`config.mk`:
```
export PLATFORM = ihp-sg13g2
export DESIGN_NAME = multi_issue_engine
export DESIGN_NICKNAME = d
export VERILOG_FILES = /design/src/rtl/issue_pkg.sv /design/src/rtl/load_scoreboard.sv /design/src/rtl/multi_issue_engine.sv
export SDC_FILE = /design/constraint.sdc
export NUM_CORES = 1
export LEC_CHECK = 0
export BUFFER_PORTS_ARGS = -buffer_cell sg13g2_buf_2
export CAP_MARGIN = 20
export CORE_UTILIZATION = 35
export DETAILED_ROUTE_END_ITERATION = 8
export PLACE_DENSITY = 0.59
export SLEW_MARGIN = 20
export SYNTH_ARGS = -nofsm -noshare
export SYNTH_HDL_FRONTEND = slang
export SYNTH_SLANG_ARGS = --single-unit
export TNS_END_PERCENT = 30
```
`constraint.sdc`:
```
create_clock -name clk -period 2.3 [get_ports clk]
set_input_delay 0.115 -clock clk [delete_from_list [all_inputs] [get_ports clk]]
set_output_delay 0.115 -clock clk [all_outputs]
set_load 0.01 [all_outputs]
```
`src/rtl/issue_pkg.sv`:
```
// Shared types for the multi-issue controller: register index, lane descriptor.
package issue_pkg;

    typedef logic [4:0] reg_idx_t;

    localparam reg_idx_t REG_ZERO = 5'd0;

    typedef struct packed {
        logic     priv;
        logic     mem;
        logic     load;
        logic     branch;
        reg_idx_t rs;
        reg_idx_t rt;
        logic     rt_used;
        logic     wb_en;
        reg_idx_t wb_dest;
    } issue_lane_t;

endpackage

```
`src/rtl/load_scoreboard.sv`:
```
// Per-register load-use countdown. A register is busy while its counter is nonzero;
// register 0 has no counter and is never busy.
module load_scoreboard
    import issue_pkg::*;
#(
    parameter int LOAD_LAT = 2,
    parameter int CNT_W    = 3,
    parameter int NUM_SET  = 2
) (
    input  logic               clk,
    input  logic               resetn,
    input  logic               flush,
    input  logic [NUM_SET-1:0] set_en,
    input  reg_idx_t           set_idx [NUM_SET],
    output logic [31:0]        busy
);

    assign busy[0] = 1'b0;

    generate
        for (genvar gi = 1; gi < 32; gi++) begin : g_reg
            logic [CNT_W-1:0] cnt_reg;
            logic             hit;

            always_comb begin
                hit = 1'b0;
                for (int j = 0; j < NUM_SET; j++) begin
                    if (set_en[j] && (set_idx[j] == reg_idx_t'(gi))) begin
                        hit = 1'b1;
                    end
                end
            end

            // A new load to this register restarts the countdown even if it is mid-decrement.
            always_ff @(posedge clk) begin
                if (!resetn || flush) begin
                    cnt_reg <= '0;
                end else if (hit) begin
                    cnt_reg <= CNT_W'(LOAD_LAT);
                end else if (cnt_reg != '0) begin
                    cnt_reg <= cnt_reg - 1'b1;
                end
            end

            assign busy[gi] = (cnt_reg != '0);
        end
    endgenerate

endmodule

```
`src/rtl/multi_issue_engine.sv`:
```
// N-way in-order issue controller: thermometer issue mask from lane hazards,
// a registered load-use scoreboard and a saturating multi-issue counter.
module multi_issue_engine
    import issue_pkg::*;
#(
    parameter int ISSUE_WIDTH = 2,
    parameter int LOAD_LAT    = 2,
    parameter int CNT_W       = 3,
    parameter int FIFO_CNT_W  = 4,
    localparam int COUNT_W    = $clog2(ISSUE_WIDTH + 1)
) (
    input  logic                     clk,
    input  logic                     resetn,
    input  logic                     enable_master,
    input  logic                     flush,
    input  logic                     single_issue,
    input  logic [FIFO_CNT_W-1:0]    fifo_count,
    input  logic [ISSUE_WIDTH-1:0]   inst_priv,
    input  logic [ISSUE_WIDTH-1:0]   inst_mem,
    input  logic [ISSUE_WIDTH-1:0]   inst_load,
    input  logic [ISSUE_WIDTH-1:0]   inst_branch,
    input  logic [ISSUE_WIDTH*5-1:0] inst_rs,
    input  logic [ISSUE_WIDTH*5-1:0] inst_rt,
    input  logic [ISSUE_WIDTH-1:0]   inst_rt_used,
    input  logic [ISSUE_WIDTH-1:0]   inst_wb_en,
    input  logic [ISSUE_WIDTH*5-1:0] inst_wb_dest,
    output logic [ISSUE_WIDTH-1:0]   issue_en,
    output logic [COUNT_W-1:0]       issue_count,
    output logic [31:0]              multi_issue_cnt
);

    issue_lane_t              lanes   [ISSUE_WIDTH];
    reg_idx_t                 set_idx [ISSUE_WIDTH];
    logic [ISSUE_WIDTH-1:0]   set_en;
    logic [ISSUE_WIDTH-1:0]   lane_pass;
    logic [ISSUE_WIDTH-1:0]   lane_ok;
    logic [ISSUE_WIDTH-1:0]   sb_hazard;
    logic [31:0]              busy;
    logic                     multi_now;

    generate
        for (genvar gi = 0; gi < ISSUE_WIDTH; gi++) begin : g_lane
            logic conflict;

            assign lanes[gi] = '{
                priv:    inst_priv[gi],
                mem:     inst_mem[gi],
                load:    inst_load[gi],
                branch:  inst_branch[gi],
                rs:      inst_rs[5*gi +: 5],
                rt:      inst_rt[5*gi +: 5],
                rt_used: inst_rt_used[gi],
                wb_en:   inst_wb_en[gi],
                wb_dest: inst_wb_dest[5*gi +: 5]
            };

            assign sb_hazard[gi] = busy[lanes[gi].rs] ||
                                   (lanes[gi].rt_used && busy[lanes[gi].rt]);

            // RAW/WAW against every older lane in the bundle that writes a real register.
            always_comb begin
                conflict = 1'b0;
                for (int j = 0; j < gi; j++) begin
                    if (lanes[j].wb_en && (lanes[j].wb_dest != REG_ZERO)) begin
                        if (lanes[j].wb_dest == lanes[gi].rs) begin
                            conflict = 1'b1;
                        end
                        if (lanes[gi].rt_used && (lanes[j].wb_dest == lanes[gi].rt)) begin
                            conflict = 1'b1;
                        end
                        if (lanes[gi].wb_en && (lanes[j].wb_dest == lanes[gi].wb_dest)) begin
                            conflict = 1'b1;
                        end
                    end
                end
            end

            if (gi == 0) begin : g_oldest
                assign lane_pass[gi] = enable_master && (fifo_count != '0) && !sb_hazard[gi];
            end else begin : g_younger
                assign lane_pass[gi] = !single_issue &&
                                       (int'(fifo_count) >= gi + 1) &&
                                       !(|inst_priv[gi:0]) &&
                                       !lanes[gi].mem && !lanes[gi].branch &&
                                       !sb_hazard[gi] && !conflict;
            end

            // Computed as an AND-reduction rather than a bit chain so each lane is a flat cone.
            assign lane_ok[gi] = &lane_pass[gi:0];

            assign set_en[gi]  = issue_en[gi] && lanes[gi].load && lanes[gi].wb_en &&
                                 (lanes[gi].wb_dest != REG_ZERO);
            assign set_idx[gi] = lanes[gi].wb_dest;
        end

        if (ISSUE_WIDTH > 1) begin : g_multi
            assign multi_now = issue_en[1];
        end else begin : g_single
            assign multi_now = 1'b0;
        end
    endgenerate

    assign issue_en = (resetn && !flush) ? lane_ok : '0;

    always_comb begin
        issue_count = '0;
        for (int k = 0; k < ISSUE_WIDTH; k++) begin
            issue_count = issue_count + COUNT_W'(issue_en[k]);
        end
    end

    load_scoreboard #(
        .LOAD_LAT (LOAD_LAT),
        .CNT_W    (CNT_W),
        .NUM_SET  (ISSUE_WIDTH)
    ) u_scoreboard (
        .clk     (clk),
        .resetn  (resetn),
        .flush   (flush),
        .set_en  (set_en),
        .set_idx (set_idx),
        .busy    (busy)
    );

    // Thermometer mask: two or more issued lanes is exactly lane 1 issuing.
    always_ff @(posedge clk) begin
        if (!resetn) begin
            multi_issue_cnt <= '0;
        end else if (multi_now && (multi_issue_cnt != 32'hFFFF_FFFF)) begin
            multi_issue_cnt <= multi_issue_cnt + 32'd1;
        end
    end

endmodule

```
Word level (Yosys, flattened, before mapping)
Index checks and enable logic that the tools add are counted.
Widths: inputs -> output; s select.
{"block": "classes", "div": 0, "n_mux": 137, "shifts": 0, "add_sub_neg": 33, "magnitude_cmp": 5, "mul": 0, "eq_ne": 66, "reduce_logical": 193, "bitwise_logic": 0}
{"op": "$eq 5x5->1 const B", "n": 32}
{"op": "$mux 2", "n": 63}
{"op": "$reduce_bool 3->1", "n": 31}
{"op": "$sub 3x1->3 const B", "n": 31}
{"op": "$logic_and 1x1->1", "n": 83}
{"op": "$eq 5x4->1 const B", "n": 16}
{"op": "$mux 1", "n": 70}
{"op": "$reduce_or 2->1", "n": 32}
{"op": "$reduce_bool 2->1", "n": 31}
{"op": "$eq 5x3->1 const B", "n": 8}
{"op": "$add 32x1->32 const B", "n": 1}
{"op": "$ne 32x32->1 const B", "n": 1}
{"op": "$lt 5x6->1 const B", "n": 4}
{"op": "$bmux 1 s5", "n": 4}
{"op": "$eq 5x2->1 const B", "n": 4}
{"op": "$eq 5x5->1", "n": 3}
{"op": "$eq 5x1->1 const B", "n": 2}
{"op": "$reduce_bool 5->1", "n": 2}
{"op": "$logic_not 1->1", "n": 9}
{"op": "$ge 4x2->1 const B", "n": 1}
{"op": "$reduce_bool 4->1", "n": 1}
{"op": "$logic_or 1x1->1", "n": 3}
{"op": "$add 1x1->2", "n": 1}
{"op": "$reduce_and 2->1", "n": 1}
{"block": "totals", "latchBits": 0, "in_bits": 51, "ramBits": 0, "mem_count": 0, "romBits": 0, "out_inout_bits": 36, "elab_cells": 497, "register_bits": 125}

Longest topological paths before layout
Gate-level depths: netlist of the first run.
{"block": "depth", "word_depth": 17, "depth_mapped": 13}

Hierarchy
From an unflattened synthesis of the first run, not the netlist that was laid out.
{"block": "unflattened", "cells_unflattened": 875, "hier_area_um2": 14475.9}
{"mod": "load_scoreboard", "cells_per_inst": 488, "seq_area_each_um2": 4556.0, "n_inst": 1, "area_per_inst_um2": 8192.7}
{"mod": "multi_issue_engine", "cells_per_inst": 387, "seq_area_each_um2": 1567.6, "n_inst": 1, "area_per_inst_um2": 6283.2}

Least setup slack after synthesis of the first run
Ideal clock, no wire load.
{"block": "synth_path", "kind": "flip-flop to flip-flop", "from": "reg multi_issue_cnt[2]", "to": "reg multi_issue_cnt[22]", "arrival_ns": 1.553, "synth_period_minus_slack_ns": 1.675, "setup_ns": 0.122, "stages_incl_launch_ff": 11, "required_time_ns": 2.178, "n_path_buf": 2, "path_slack_ns": 0.625, "cell_sequence": "dfrbpq_1 -> and4_2 -> nand4_1 -> or2_1 -> buf_8 -> nor4_2 -> nor2b_2 -> buf_8 -> nor2_2 -> nand4_1 -> mux2_1"}
{"block": "synth_between", "elab_chain_len": 2}
{"element": "from (decl)", "line_no": "multi_issue_engine.sv:29", "source": "output logic [31:0] multi_issue_cnt"}
{"element": "from (signal assigned)", "line_no": "multi_issue_engine.sv:130", "source": "multi_issue_cnt <= multi_issue_cnt + 32'd1;"}
{"element": "parallel branches: the longest is 2 deep, another holds $add 32x1->32"}
Several ways; the timed one is not identified.
A chain may end at the register's enable or synchronous reset.

Worst setup path after layout of the first run
{"block": "layout_path", "from": "reg u_scoreboard.g_reg[4].cnt_reg[1]", "to": "out issue_count[0]"}
{"block": "layout_between", "elab_chain_len": 11}
{"element": "from (decl)", "line_no": "load_scoreboard.sv:22", "source": "logic [CNT_W-1:0] cnt_reg;"}
{"element": "from (signal assigned)", "line_no": "load_scoreboard.sv:39", "source": "cnt_reg <= CNT_W'(LOAD_LAT);"}
{"element": "from (signal assigned)", "line_no": "load_scoreboard.sv:41", "source": "cnt_reg <= cnt_reg - 1'b1;"}
{"element": "$reduce_bool 3->1 (*)", "line_no": "load_scoreboard.sv:45", "source": "assign busy[gi] = (cnt_reg != '0);"}
{"element": "$bmux 1 s5", "line_no": "multi_issue_engine.sv:58", "source": "(lanes[gi].rt_used && busy[lanes[gi].rt]);"}
{"element": "$mux 1 (not written as such)", "line_no": "multi_issue_engine.sv:58"}
{"element": "$logic_and 1x1->1", "line_no": "multi_issue_engine.sv:58"}
{"element": "$logic_or 1x1->1", "line_no": "multi_issue_engine.sv:57", "source": "assign sb_hazard[gi] = busy[lanes[gi].rs] ||"}
{"element": "$logic_not 1->1", "line_no": "multi_issue_engine.sv:85", "source": "!sb_hazard[gi] && !conflict;"}
{"element": "$logic_and 1x1->1", "line_no": "multi_issue_engine.sv:84", "source": "!lanes[gi].mem && !lanes[gi].branch &&"}
{"element": "$logic_and 1x1->1", "line_no": "multi_issue_engine.sv:85"}
{"element": "$reduce_and 2->1", "line_no": "multi_issue_engine.sv:89", "source": "assign lane_ok[gi] = &lane_pass[gi:0];"}
{"element": "$mux 2 (*)", "line_no": "multi_issue_engine.sv:103", "source": "assign issue_en = (resetn && !flush) ? lane_ok : '0;"}
{"element": "$add 1x1->2 (*)", "line_no": "multi_issue_engine.sv:108", "source": "issue_count = issue_count + COUNT_W'(issue_en[k]);"}
{"element": "to (decl)", "line_no": "multi_issue_engine.sv:28", "source": "output logic [COUNT_W-1:0] issue_count,"}
Every way passes the cells marked *; elsewhere a longest branch is shown, timed or not. The select of a mux whose other input is x is not followed.

==> run_results.csv, run 1 <==
group,metric,value,unit
outcome,status,"finished with violations",
outcome,violations,"max-fanout violations",
floorplan,dieHeight,247,µm
critical_path,crit_fanout,8,
sta,report.final.slew_viol_count,0,
sta,max_freq,0.460,GHz
cts,h-tree-depth,5,
floorplan,die_area,0.0610,mm²
sta,hold_violations,0,
synthesis,syn-mean-instance-area,15.6,µm²
cells_and_area,stdcell_area,0.0191,mm²
cells_and_area,antennaDiodeCount,0,
critical_path,reg2reg_to,"u_scoreboard.g_reg[26].cnt_reg[2]",
hold_path,hold_depth,5,
drt,drcViolationCount,0,
critical_path,crit_buf_inv,6,
grt,antenna_found_initial,0,
synthesis,ys_ff_latch,125,
floorplan,io_pins,87,
synthesis,synth_cell_types,40,
synthesis,syn_area,0.0157,mm²
sta,drv_fanout,1,
synthesis,syn_inst,1011,
drt,wl,36200,µm
sta,fin_skew,11.9,ps
power,ir_drop,15300,µV
power,power_density,322,mW/mm²
cells_and_area,drive_above_1_share,15.1,%
power,power.total,6.16,mW
critical_path,crit_path_max_incr_delay,240,ps
sta,setup_viol,0,
power,leakagePower,1640,nW
place,io_buffers,84,
cells_and_area,n_fill_cell,2757,
drt,num_vias,8283,
sta,min_period,2170,ps
sta,post-route-period-util,94.5,%
critical_path,critical_path_class,"reg -> out",
grt,grt_first_pass_wirelength,54900,µm
critical_path,crit_family,"simple AND/OR/NAND/NOR gates",
cts,cts_hold_buffers,0,
place,placedInstanceArea,0.0172,mm²
synthesis,ys_seq_area_share,39.0,%
sta,timing.slew.headroom,74.1,%
hold_path,hold_start,"inst_load[1]",
cells_and_area,finalCoreUtilization,43.5,%
synthesis,synth_area_leaders,"dfrbpq_1 (39%), mux2_1 (5.4%), nor2_1 (5.4%)",
synthesis,synth_warnings,1,
critical_path,worstPathArrival,2060,ps
sta,fin_tns_setup,0,ps
cells_and_area,fin_nets,1360,
floorplan,nWellTaps,0,
critical_path,r2r_start,"u_scoreboard.g_reg[31].cnt_reg[1]",
critical_path,critPathLaunchType,"flip-flop",
place,gp_congestion,0.485,
floorplan,core-area,0.0440,mm²
synthesis,yosysTopAreaCellShare,39.0,%
hold_path,hp-class,"in -> reg",
critical_path,crit_path_end_kind,"primary output",
drt,avgViaCountPerCell,6.32,
cts,clock_latency,370,ps
cts,clock_path_buffers,3,
critical_path,rrSetupSlack,190,ps
cells_and_area,final_cell_mix,"dfrbpq_1 (125), tiehi (125), nor2_1 (115)",
drt,avgRoutedWirePerCell,27.6,µm
cts,cts-buffers-inserted,49,
critical_path,required,2180,ps
critical_path,worstPathCellList,"nor3_2 -> buf_1 -> buf_1 -> mux2_1 -> a221oi_1 -> nor2b_1 -> or4_1 -> nor3_2 -> buf_8 -> buf_8 -> buf_2 -> nor2b_2 -> buf_2",
synthesis,yosys.area.top_type,"dfrbpq_1",
hold_path,min_to,"u_scoreboard.g_reg[20].cnt_reg[1]",
critical_path,r2r_cells,11,
cells_and_area,area_growth,21.7,%
cts,cts_tree,"done",
place,dp_hpwl,28300,µm
sta,whs,71.1,ps
grt,grt-ovfl-total,0,
drt,antenna_left,0,
grt,track_usage,7.77,%
floorplan,rows,55,
cts,cts_root_buf,"buf_8",
drt,first_pass_iters,5,
floorplan,dieWidth,247,µm
flow_run,max-cap-violations,0,
floorplan,start_util,35.7,%
cts,clock_sink_count,125,
grt,grt_max_degree,17,
cts,path_clk_slew,20,ps
grt,grt_pass1_vias,8048,
cells_and_area,largest_reg_flops,93,
drt,drt_iter0_drc,533,
critical_path,cp_slowest_cell,"or4_1",
sta,tightestPinTransition,650,ps
## through the flow
stage          worst slack (ps)  cells
6_report                    126   1310
5_1_grt                   -21.4   1310
4_1_cts                    2.52   1284
3_5_place_dp                222   1227
3_3_place_gp                231   1227
2_1_floorplan               625   1135
## logic make-up after synthesis
group / Yosys count / share of synthesized area (%)
other cells: 1 / 0.0462
xor+xnor: 15 / 1.38
compound gates: 132 / 9.53
buf+inv: 122 / 7.02
mux: 59 / 8.33
simple gates: 557 / 34.7
flops: 125 / 39.0
## per-layer routing
metal   vias up  GRT usage (%)  wire length (µm)  part of all wire, %
Metal5        -              0                19                0.052
Metal2     3804           19.4             19100                   53
Metal1     4284              -                 -                    -
Metal3      191           12.4             16000                   44
Metal4        4              0              1130                  3.1
## power by group
group	switching (mW)	total (mW)	internal, mW
registers	0.000112	2.95	2.95
logic	0.189	0.301	0.112
clock network	0.843	2.91	2.06
total	1.03	6.16	5.12
## timing repair
item | CTS | global route
resized for setup | 1 | 11
pin swaps | 2 | 23
setup buffers | 5 | 27
setup endpoints to repair | 1 | 4
## worst min-delay path, delay by kind of cell
family | cells | cell delay (ps)
AO/OA/AOI/OAI | 1 | 60
buffers and inverters | 1 | 70
AND/OR/NAND/NOR | 3 | 170
## worst max path at each step
stage	start	to	slack, ps	cells after the start
floorplan	multi_issue_cnt[2]	multi_issue_cnt[22]	630	10
global placement	u_scoreboard.g_reg[22].cnt_reg[0]	multi_issue_cnt[13]	230	11
detailed placement	u_scoreboard.g_reg[22].cnt_reg[0]	multi_issue_cnt[22]	220	11
CTS	u_scoreboard.g_reg[28].cnt_reg[1]	issue_count[0]	3	12
global route	u_scoreboard.g_reg[4].cnt_reg[2]	issue_count[0]	-20	13
finish	u_scoreboard.g_reg[4].cnt_reg[1]	issue_count[0]	130	13
## Yosys cell counts
library cell	instances
nor4_1	28
nor2b_2	1
nand2b_1	11
buf_4	14
inv_1	35
nor2b_1	16
nand2_1	48
tiehi	1
a21oi_1	45
nor3_2	26
nand3_1	30
nor3_1	62
o21ai_1	23
nor2_2	1
a22oi_1	12
and3_1	36
nor2_1	116
buf_8	8
buf_1	35
buf_2	27
or2_1	5
nand4_1	54
and2_1	78
or3_1	4
a221oi_1	50
a21o_1	2
dfrbpq_1	125
mux2_1	47
and4_1	31
or4_1	2
nand3b_1	2
or3_2	1
mux4_1	12
nor4_2	1
and4_2	1
xnor2_1	2
inv_2	3
xor2_1	13
or2_2	1
nand2_2	2
## layout make-up
type	instances	area, µm²	area share [%]
multi-input combinational	763	8530	44.6
inverter	38	212	1.11
tie	125	907	4.74
clock buffer	49	1500	7.86
sequential	125	6120	32.0
timing repair buffer	207	1840	9.62
clock inverter	3	16.3	0.0853
Note: power is estimated with default switching activity, not from simulation.
==> run 2, diff against run 1 <==
- CORE_UTILIZATION: 35 -> 61
- PLACE_DENSITY: 0.59 -> 0.9
==> run 2 against run 1 <==
- the run still ends with max-fanout violations unresolved
- wire length fell by 0.23%
- register-to-register slack got worse by 20 ps
- fmax down 2.4%
- non-clock buffer count decreased by 3
- first-iteration DRC count increased by 89%
- via count up 7.7%
- utilization up 32 points
- highest routed layer unchanged
==> run_results.csv, run 2 (synthesized netlist as in run 1, its figures left out) <==
group,metric,value,unit
drt,avgViaCountPerCell,6.82,
critical_path,crit_fanout,8,
sta,drv_fanout,1,
power,leakagePower,538,nW
floorplan,nWellTaps,0,
sta,timing.slew.headroom,75.8,%
cells_and_area,seq_area,0.00613,mm²
cts,clock_path_buffers,3,
sta,tightestPinTransition,608,ps
critical_path,worstPathCellList,"nor3_2 -> nand4_1 -> nand4_1 -> nand4_1 -> a21o_2 -> a221oi_1 -> buf_2 -> buf_8 -> buf_1 -> nor2b_1 -> buf_2",
cts,clock_latency,370,ps
grt,antenna_found_initial,0,
grt,grtUsagemetal3,17.8,%
grt,grt_max_degree,17,
floorplan,start_util,62.0,%
place,dp_hpwl,26100,µm
drt,drt_iter0_drc,1005,
power,power_density,322,mW/mm²
sta,min_period,2230,ps
place,gp_congestion,0.561,
power,p_comb_share,5.0,%
grt,gr-max-usage-layer,"Metal2",
cells_and_area,mostFrequentLayoutCell,"tiehi",
critical_path,worstPathArrival,2110,ps
critical_path,path_depth,11,
cells_and_area,fin_nets,1357,
critical_path,r2r_start,"u_scoreboard.g_reg[15].cnt_reg[1]",
critical_path,crit_start,"u_scoreboard.g_reg[15].cnt_reg[1]",
hold_path,hp-class,"in -> reg",
cts,cts_hold_buffers,0,
drt,num_vias,8919,
cts,path_clk_slew,20,ps
grt,grt_first_pass_wirelength,54500,µm
flow_run,max-cap-violations,0,
cells_and_area,multi_input_area,0.00853,mm²
power,power.total,6.13,mW
cts,h-tree-depth,5,
cells_and_area,drive_above_1_share,15.2,%
cells_and_area,stdcell_count,1307,
critical_path,rrSetupSlack,170,ps
cells_and_area,largest_reg_flops,93,
cells_and_area,final_cell_mix,"tiehi (125), dfrbpq_1 (124), nor2_1 (116)",
drt,first_pass_iters,5,
sta,post-route-period-util,96.9,%
critical_path,crit_path_max_incr_delay,210,ps
cells_and_area,finalCoreUtilization,75.1,%
critical_path,critPathLaunchType,"flip-flop",
critical_path,required,2180,ps
power,p_int,5.12,mW
power,ir_drop,5220,µV
floorplan,dieWidth,196,µm
floorplan,core-area,0.0254,mm²
floorplan,io_pins,87,
cts,cts-buffers-inserted,49,
place,placedCellCount,1225,
outcome,status,"finished with violations",
grt,grtUsagemetal2,30.9,%
sta,report.final.slew_viol_count,0,
cts,clock_sink_count,125,
grt,metal4_usage,0.728,%
drt,avgRoutedWirePerCell,27.6,µm
grt,grt-ovfl-total,0,
place,io_buffers,84,
cells_and_area,n_fill_cell,1009,
critical_path,crit_buf_inv,4,
critical_path,crit_path_end_kind,"primary output",
cells_and_area,area_growth,21.2,%
sta,hold_violations,0,
critical_path,reg2reg_to,"u_scoreboard.g_reg[22].cnt_reg[2]",
cells_and_area,antennaDiodeCount,0,
power,p_seq_share,48.1,%
power,p_sw,1.01,mW
critical_path,endpoint,"issue_count[0]",
critical_path,r2r_cells,10,
grt,grt_pass1_vias,8234,
grt,track_usage,12.0,%
outcome,violations,"max-fanout violations",
cts,cts_root_buf,"buf_8",
cts,cts_tree,"done",
drt,antenna_left,0,
sta,fin_skew,11.4,ps
drt,wl,36100,µm
critical_path,critical_path_class,"reg -> out",
power,p_clk_share,47.0,%
floorplan,rows,42,
power,p_sw_share,16.5,%
critical_path,crit_family,"simple AND/OR/NAND/NOR gates",
floorplan,dieHeight,196,µm
sta,setup_viol,0,
floorplan,die_area,0.0382,mm²
sta,max_freq,0.449,GHz
drt,drcViolationCount,0,
critical_path,crit_path_frequent_cell,"nand4_1",
critical_path,cp_slowest_cell,"a221oi_1",
[run 2: through the flow]
stage | setup slack, ps | hold slack (ps) | TNS, ps | cell area [µm²]
floorplan | 625 | 280 | 0 | 16600
global placement | 238 | 296 | 0 | 17200
detailed placement | 147 | 297 | 0 | 17200
CTS | 26.5 | 43.1 | 0 | 18700
global route | -56.7 | 41.0 | -56.7 | 19100
finish | 72.3 | 60.8 | 0 | 19100
[run 2: layer usage]
layer   share of wire, %  wire, µm
Metal2                48     17400
Metal3                41     15000
Metal4                10      3660
Metal5              0.27        97
[run 2: final cells by class]
type,instances,share of cell area [%]
multi-input cells,763,44.8
flip-flops and latches,125,32.1
repair buffers,204,9.23
clock buffers,49,7.89
tie cells,125,4.76
inverters,38,1.11
clock inverters,3,0.0857
[run 2: worst min-delay path by stage]
| stage | start | end | slack (ps) | depth (start not counted) |
|---|---|---|---|---|
| floorplan | u_scoreboard.g_reg[19].cnt_reg[2] | u_scoreboard.g_reg[19].cnt_reg[2] | 280 | 2 |
| global placement | u_scoreboard.g_reg[30].cnt_reg[2] | u_scoreboard.g_reg[30].cnt_reg[2] | 300 | 1 |
| detailed placement | u_scoreboard.g_reg[7].cnt_reg[2] | u_scoreboard.g_reg[7].cnt_reg[2] | 300 | 1 |
| CTS | inst_wb_dest[7] | u_scoreboard.g_reg[24].cnt_reg[1] | 40 | 4 |
| global route | inst_wb_dest[7] | u_scoreboard.g_reg[24].cnt_reg[1] | 40 | 4 |
| finish | inst_wb_dest[7] | u_scoreboard.g_reg[24].cnt_reg[1] | 60 | 4 |
[run 2: power by group through the flow]
stage	Combinational [mW]	Clock [mW]	Sequential (mW)
2_1_floorplan	0.212	0	2.97
3_3_place_gp	0.277	0	2.97
3_5_place_dp	0.283	0	2.97
4_1_cts	0.285	2.88	2.95
5_1_grt	0.330	2.99	2.95
6_report	0.305	2.88	2.95
[run 2: worst reg2reg max path: stages (launching register included)]
cell and delay (ps):
dfrbpq_1 190, nor3_2 180, nand4_1 180, nand4_1 100, nand4_1 150, a21o_2 200, a221oi_1 210, buf_2 190
buf_1 170, nand4_1 230, and4_1 190
[run 2: repair_timing]
action | 4_1_cts | 5_1_grt
resized for setup | 2 | 10
pin swaps | 2 | 22
setup buffers | 4 | 26
cloned | 0 | 0
setup endpoints to repair | 1 | 2
==> run 3, diff against run 2 <==
==> constraint.sdc (replaced) <==
create_clock -name clk -period 2.3 [get_ports clk]
set_input_delay 0.46 -clock clk [delete_from_list [all_inputs] [get_ports clk]]
set_output_delay 0.46 -clock clk [all_outputs]
set_load 0.01 [all_outputs]
==> run 3 against run 2 <==
- the flow finishes with violations (max-fanout violations, negative setup slack)
- global-route usage rose by 1.2 points
- sequential share of layout area shrank 1.0 points
- largest cell class unchanged
- wire length increased by 25%
- combinational power increased by 13%
- utilization is 3.1 points higher
- design area increased by 4.1%
- sequential power hardly changed
- fmax shrank 9.4%
==> run_results.csv, run 3 (synthesized netlist as in run 1, its figures left out) <==
group,metric,value,unit
floorplan,core-area,0.0254,mm²
critical_path,critPathLaunchType,"flip-flop",
drt,avgRoutedWirePerCell,33.1,µm
critical_path,crit_path_frequent_cell,"nor4_1",
power,leakagePower,514,nW
flow_run,max-cap-violations,0,
floorplan,rows,42,
drt,first_pass_iters,5,
grt,grt_first_pass_wirelength,59100,µm
power,ir_drop,8100,µV
floorplan,dieHeight,196,µm
cts,clock_sink_count,125,
place,dp_slack,-169,ps
critical_path,crit_path_max_incr_delay,230,ps
floorplan,io_pins,87,
cts,path_clk_slew,20,ps
floorplan,nWellTaps,0,
floorplan,dieWidth,196,µm
sta,max_freq,0.407,GHz
cts,cts_tree,"done",
grt,grt_pass1_vias,8553,
cts,clock_latency,380,ps
drt,wl,45300,µm
drt,num_vias,10200,
cells_and_area,n_fill_cell,905,
cells_and_area,drive_above_1_share,19.8,%
grt,grt-ovfl-total,0,
sta,timing.slew.headroom,73.6,%
critical_path,required,1840,ps
cells_and_area,largest_reg_flops,93,
cts,cts_root_buf,"buf_8",
cts,clock_path_buffers,3,
sta,worst_slack,-158,ps
place,placedCellCount,1241,
sta,setup_viol,52,
cells_and_area,stdcell_count,1367,
critical_path,crit_path_end_kind,"primary output",
grt,grt_max_degree,17,
grt,antenna_found_initial,0,
power,power_density,314,mW/mm²
sta,post-route-period-util,107,%
cts,cts_hold_buffers,0,
cells_and_area,antennaDiodeCount,0,
place,placedInstanceArea,0.0174,mm²
cells_and_area,area_growth,26.2,%
outcome,status,"finished with violations",
critical_path,cp_slowest_cell,"nor4_1",
drt,drcViolationCount,0,
place,io_buffers,84,
drt,avgViaCountPerCell,7.47,
hold_path,hp-class,"reg -> reg",
sta,drv_fanout,1,
sta,rsz0062_at_grt,"true",
sta,whs,273,ps
critical_path,critical_path_class,"reg -> out",
floorplan,die_area,0.0382,mm²
critical_path,worstPathCellList,"nor3_2 -> nor4_1 -> nor4_1 -> nand3_1 -> and2_2 -> a221oi_1 -> buf_8 -> nor2b_2 -> buf_2",
sta,report.final.slew_viol_count,0,
outcome,violations,"max-fanout violations, negative setup slack",
cells_and_area,stdcell_area,0.0198,mm²
cells_and_area,final_cell_mix,"tiehi (125), buf_1 (124), buf_2 (118)",
sta,min_period,2460,ps
sta,tightestPinTransition,662,ps
drt,drt_iter0_drc,1465,
place,gp_congestion,0.563,
cts,h-tree-depth,5,
sta,hold_violations,0,
sta,fin_skew,16.1,ps
cells_and_area,fin_nets,1417,
cts,cts-buffers-inserted,49,
critical_path,worstPathArrival,2000,ps
critical_path,crit_fanout,6,
cells_and_area,mostFrequentLayoutCell,"tiehi",
drt,antenna_left,0,
grt,track_usage,13.2,%
floorplan,start_util,62.0,%
place,dp_hpwl,27300,µm
==> run 3: changes by cell type in the layout (fill, tap and decap cells not counted), moves of 4 or more <==
cell | before | now
buf_4 | 0 | 4
buf_2 | 99 | 118
buf_8 | 39 | 51
dfrbpq_1 | 124 | 95
dfrbpq_2 | 1 | 30
buf_1 | 99 | 124
==> run 3: path summary, 6_finish.rpt <==
path | startpoint | endpoint | slack (ps) | depth (start not counted)
setup / recovery | u_scoreboard.g_reg[24].cnt_reg[1] | issue_count[0] | -160 | 9
hold / removal | u_scoreboard.g_reg[16].cnt_reg[0] | u_scoreboard.g_reg[16].cnt_reg[0] | 270 | 1
setup reg to reg | u_scoreboard.g_reg[24].cnt_reg[1] | u_scoreboard.g_reg[23].cnt_reg[1] | -140 | 12
hold reg to reg | u_scoreboard.g_reg[16].cnt_reg[0] | u_scoreboard.g_reg[16].cnt_reg[0] | 270 | 1
==> run 3: metrics by stage <==
step	power, mW	utilization [%]	TNS (ps)
6_report	6.23	78.2	-2410
5_1_grt	6.36	78.2	-8280
4_1_cts	6.17	76.0	0
3_5_place_dp	3.27	68.7	-3840
3_3_place_gp	3.26	68.7	-586
2_1_floorplan	3.18	-	0
==> run 3: timing repair <==
action                     in CTS  in global routing
setup buffers                  31                 43
pin swaps                      24                 28
gates resized for setup        15                 45
setup endpoints to repair       4                 70
==> run 3: worst max-delay path, delay by kind of cell (launching register included) <==
family / cells / cell delay, ps
and+or+nand+nor: 6 / 940
buffers and inverters: 2 / 230
AOI/OAI and AO/OA: 1 / 210
DFF: 1 / 220
==> run 3: report_power, final <==
group,switching [mW],internal (mW)
combinational,0.219,0.127
sequential,0.000137,2.95
clock,0.870,2.06
total,1.09,5.14
==> run 3: final cells by class <==
cell class	instances	area, µm²	area share, %
clock buffer	49	1500	7.58
clock inverter	3	16.3	0.0823
inverter	38	212	1.07
multi-input combinational	763	8580	43.2
sequential	125	6180	31.1
tie	125	907	4.57
timing repair buffer	264	2450	12.4
==> run 3: routing by layer <==
layer   up-vias  track usage [%]  wire length [µm]
Metal2     4613             34.1             20100
Metal1     4399                -                 -
Metal5        -           0.0634               469
Metal4       83             1.93              7850
Metal3     1113             18.8             16900
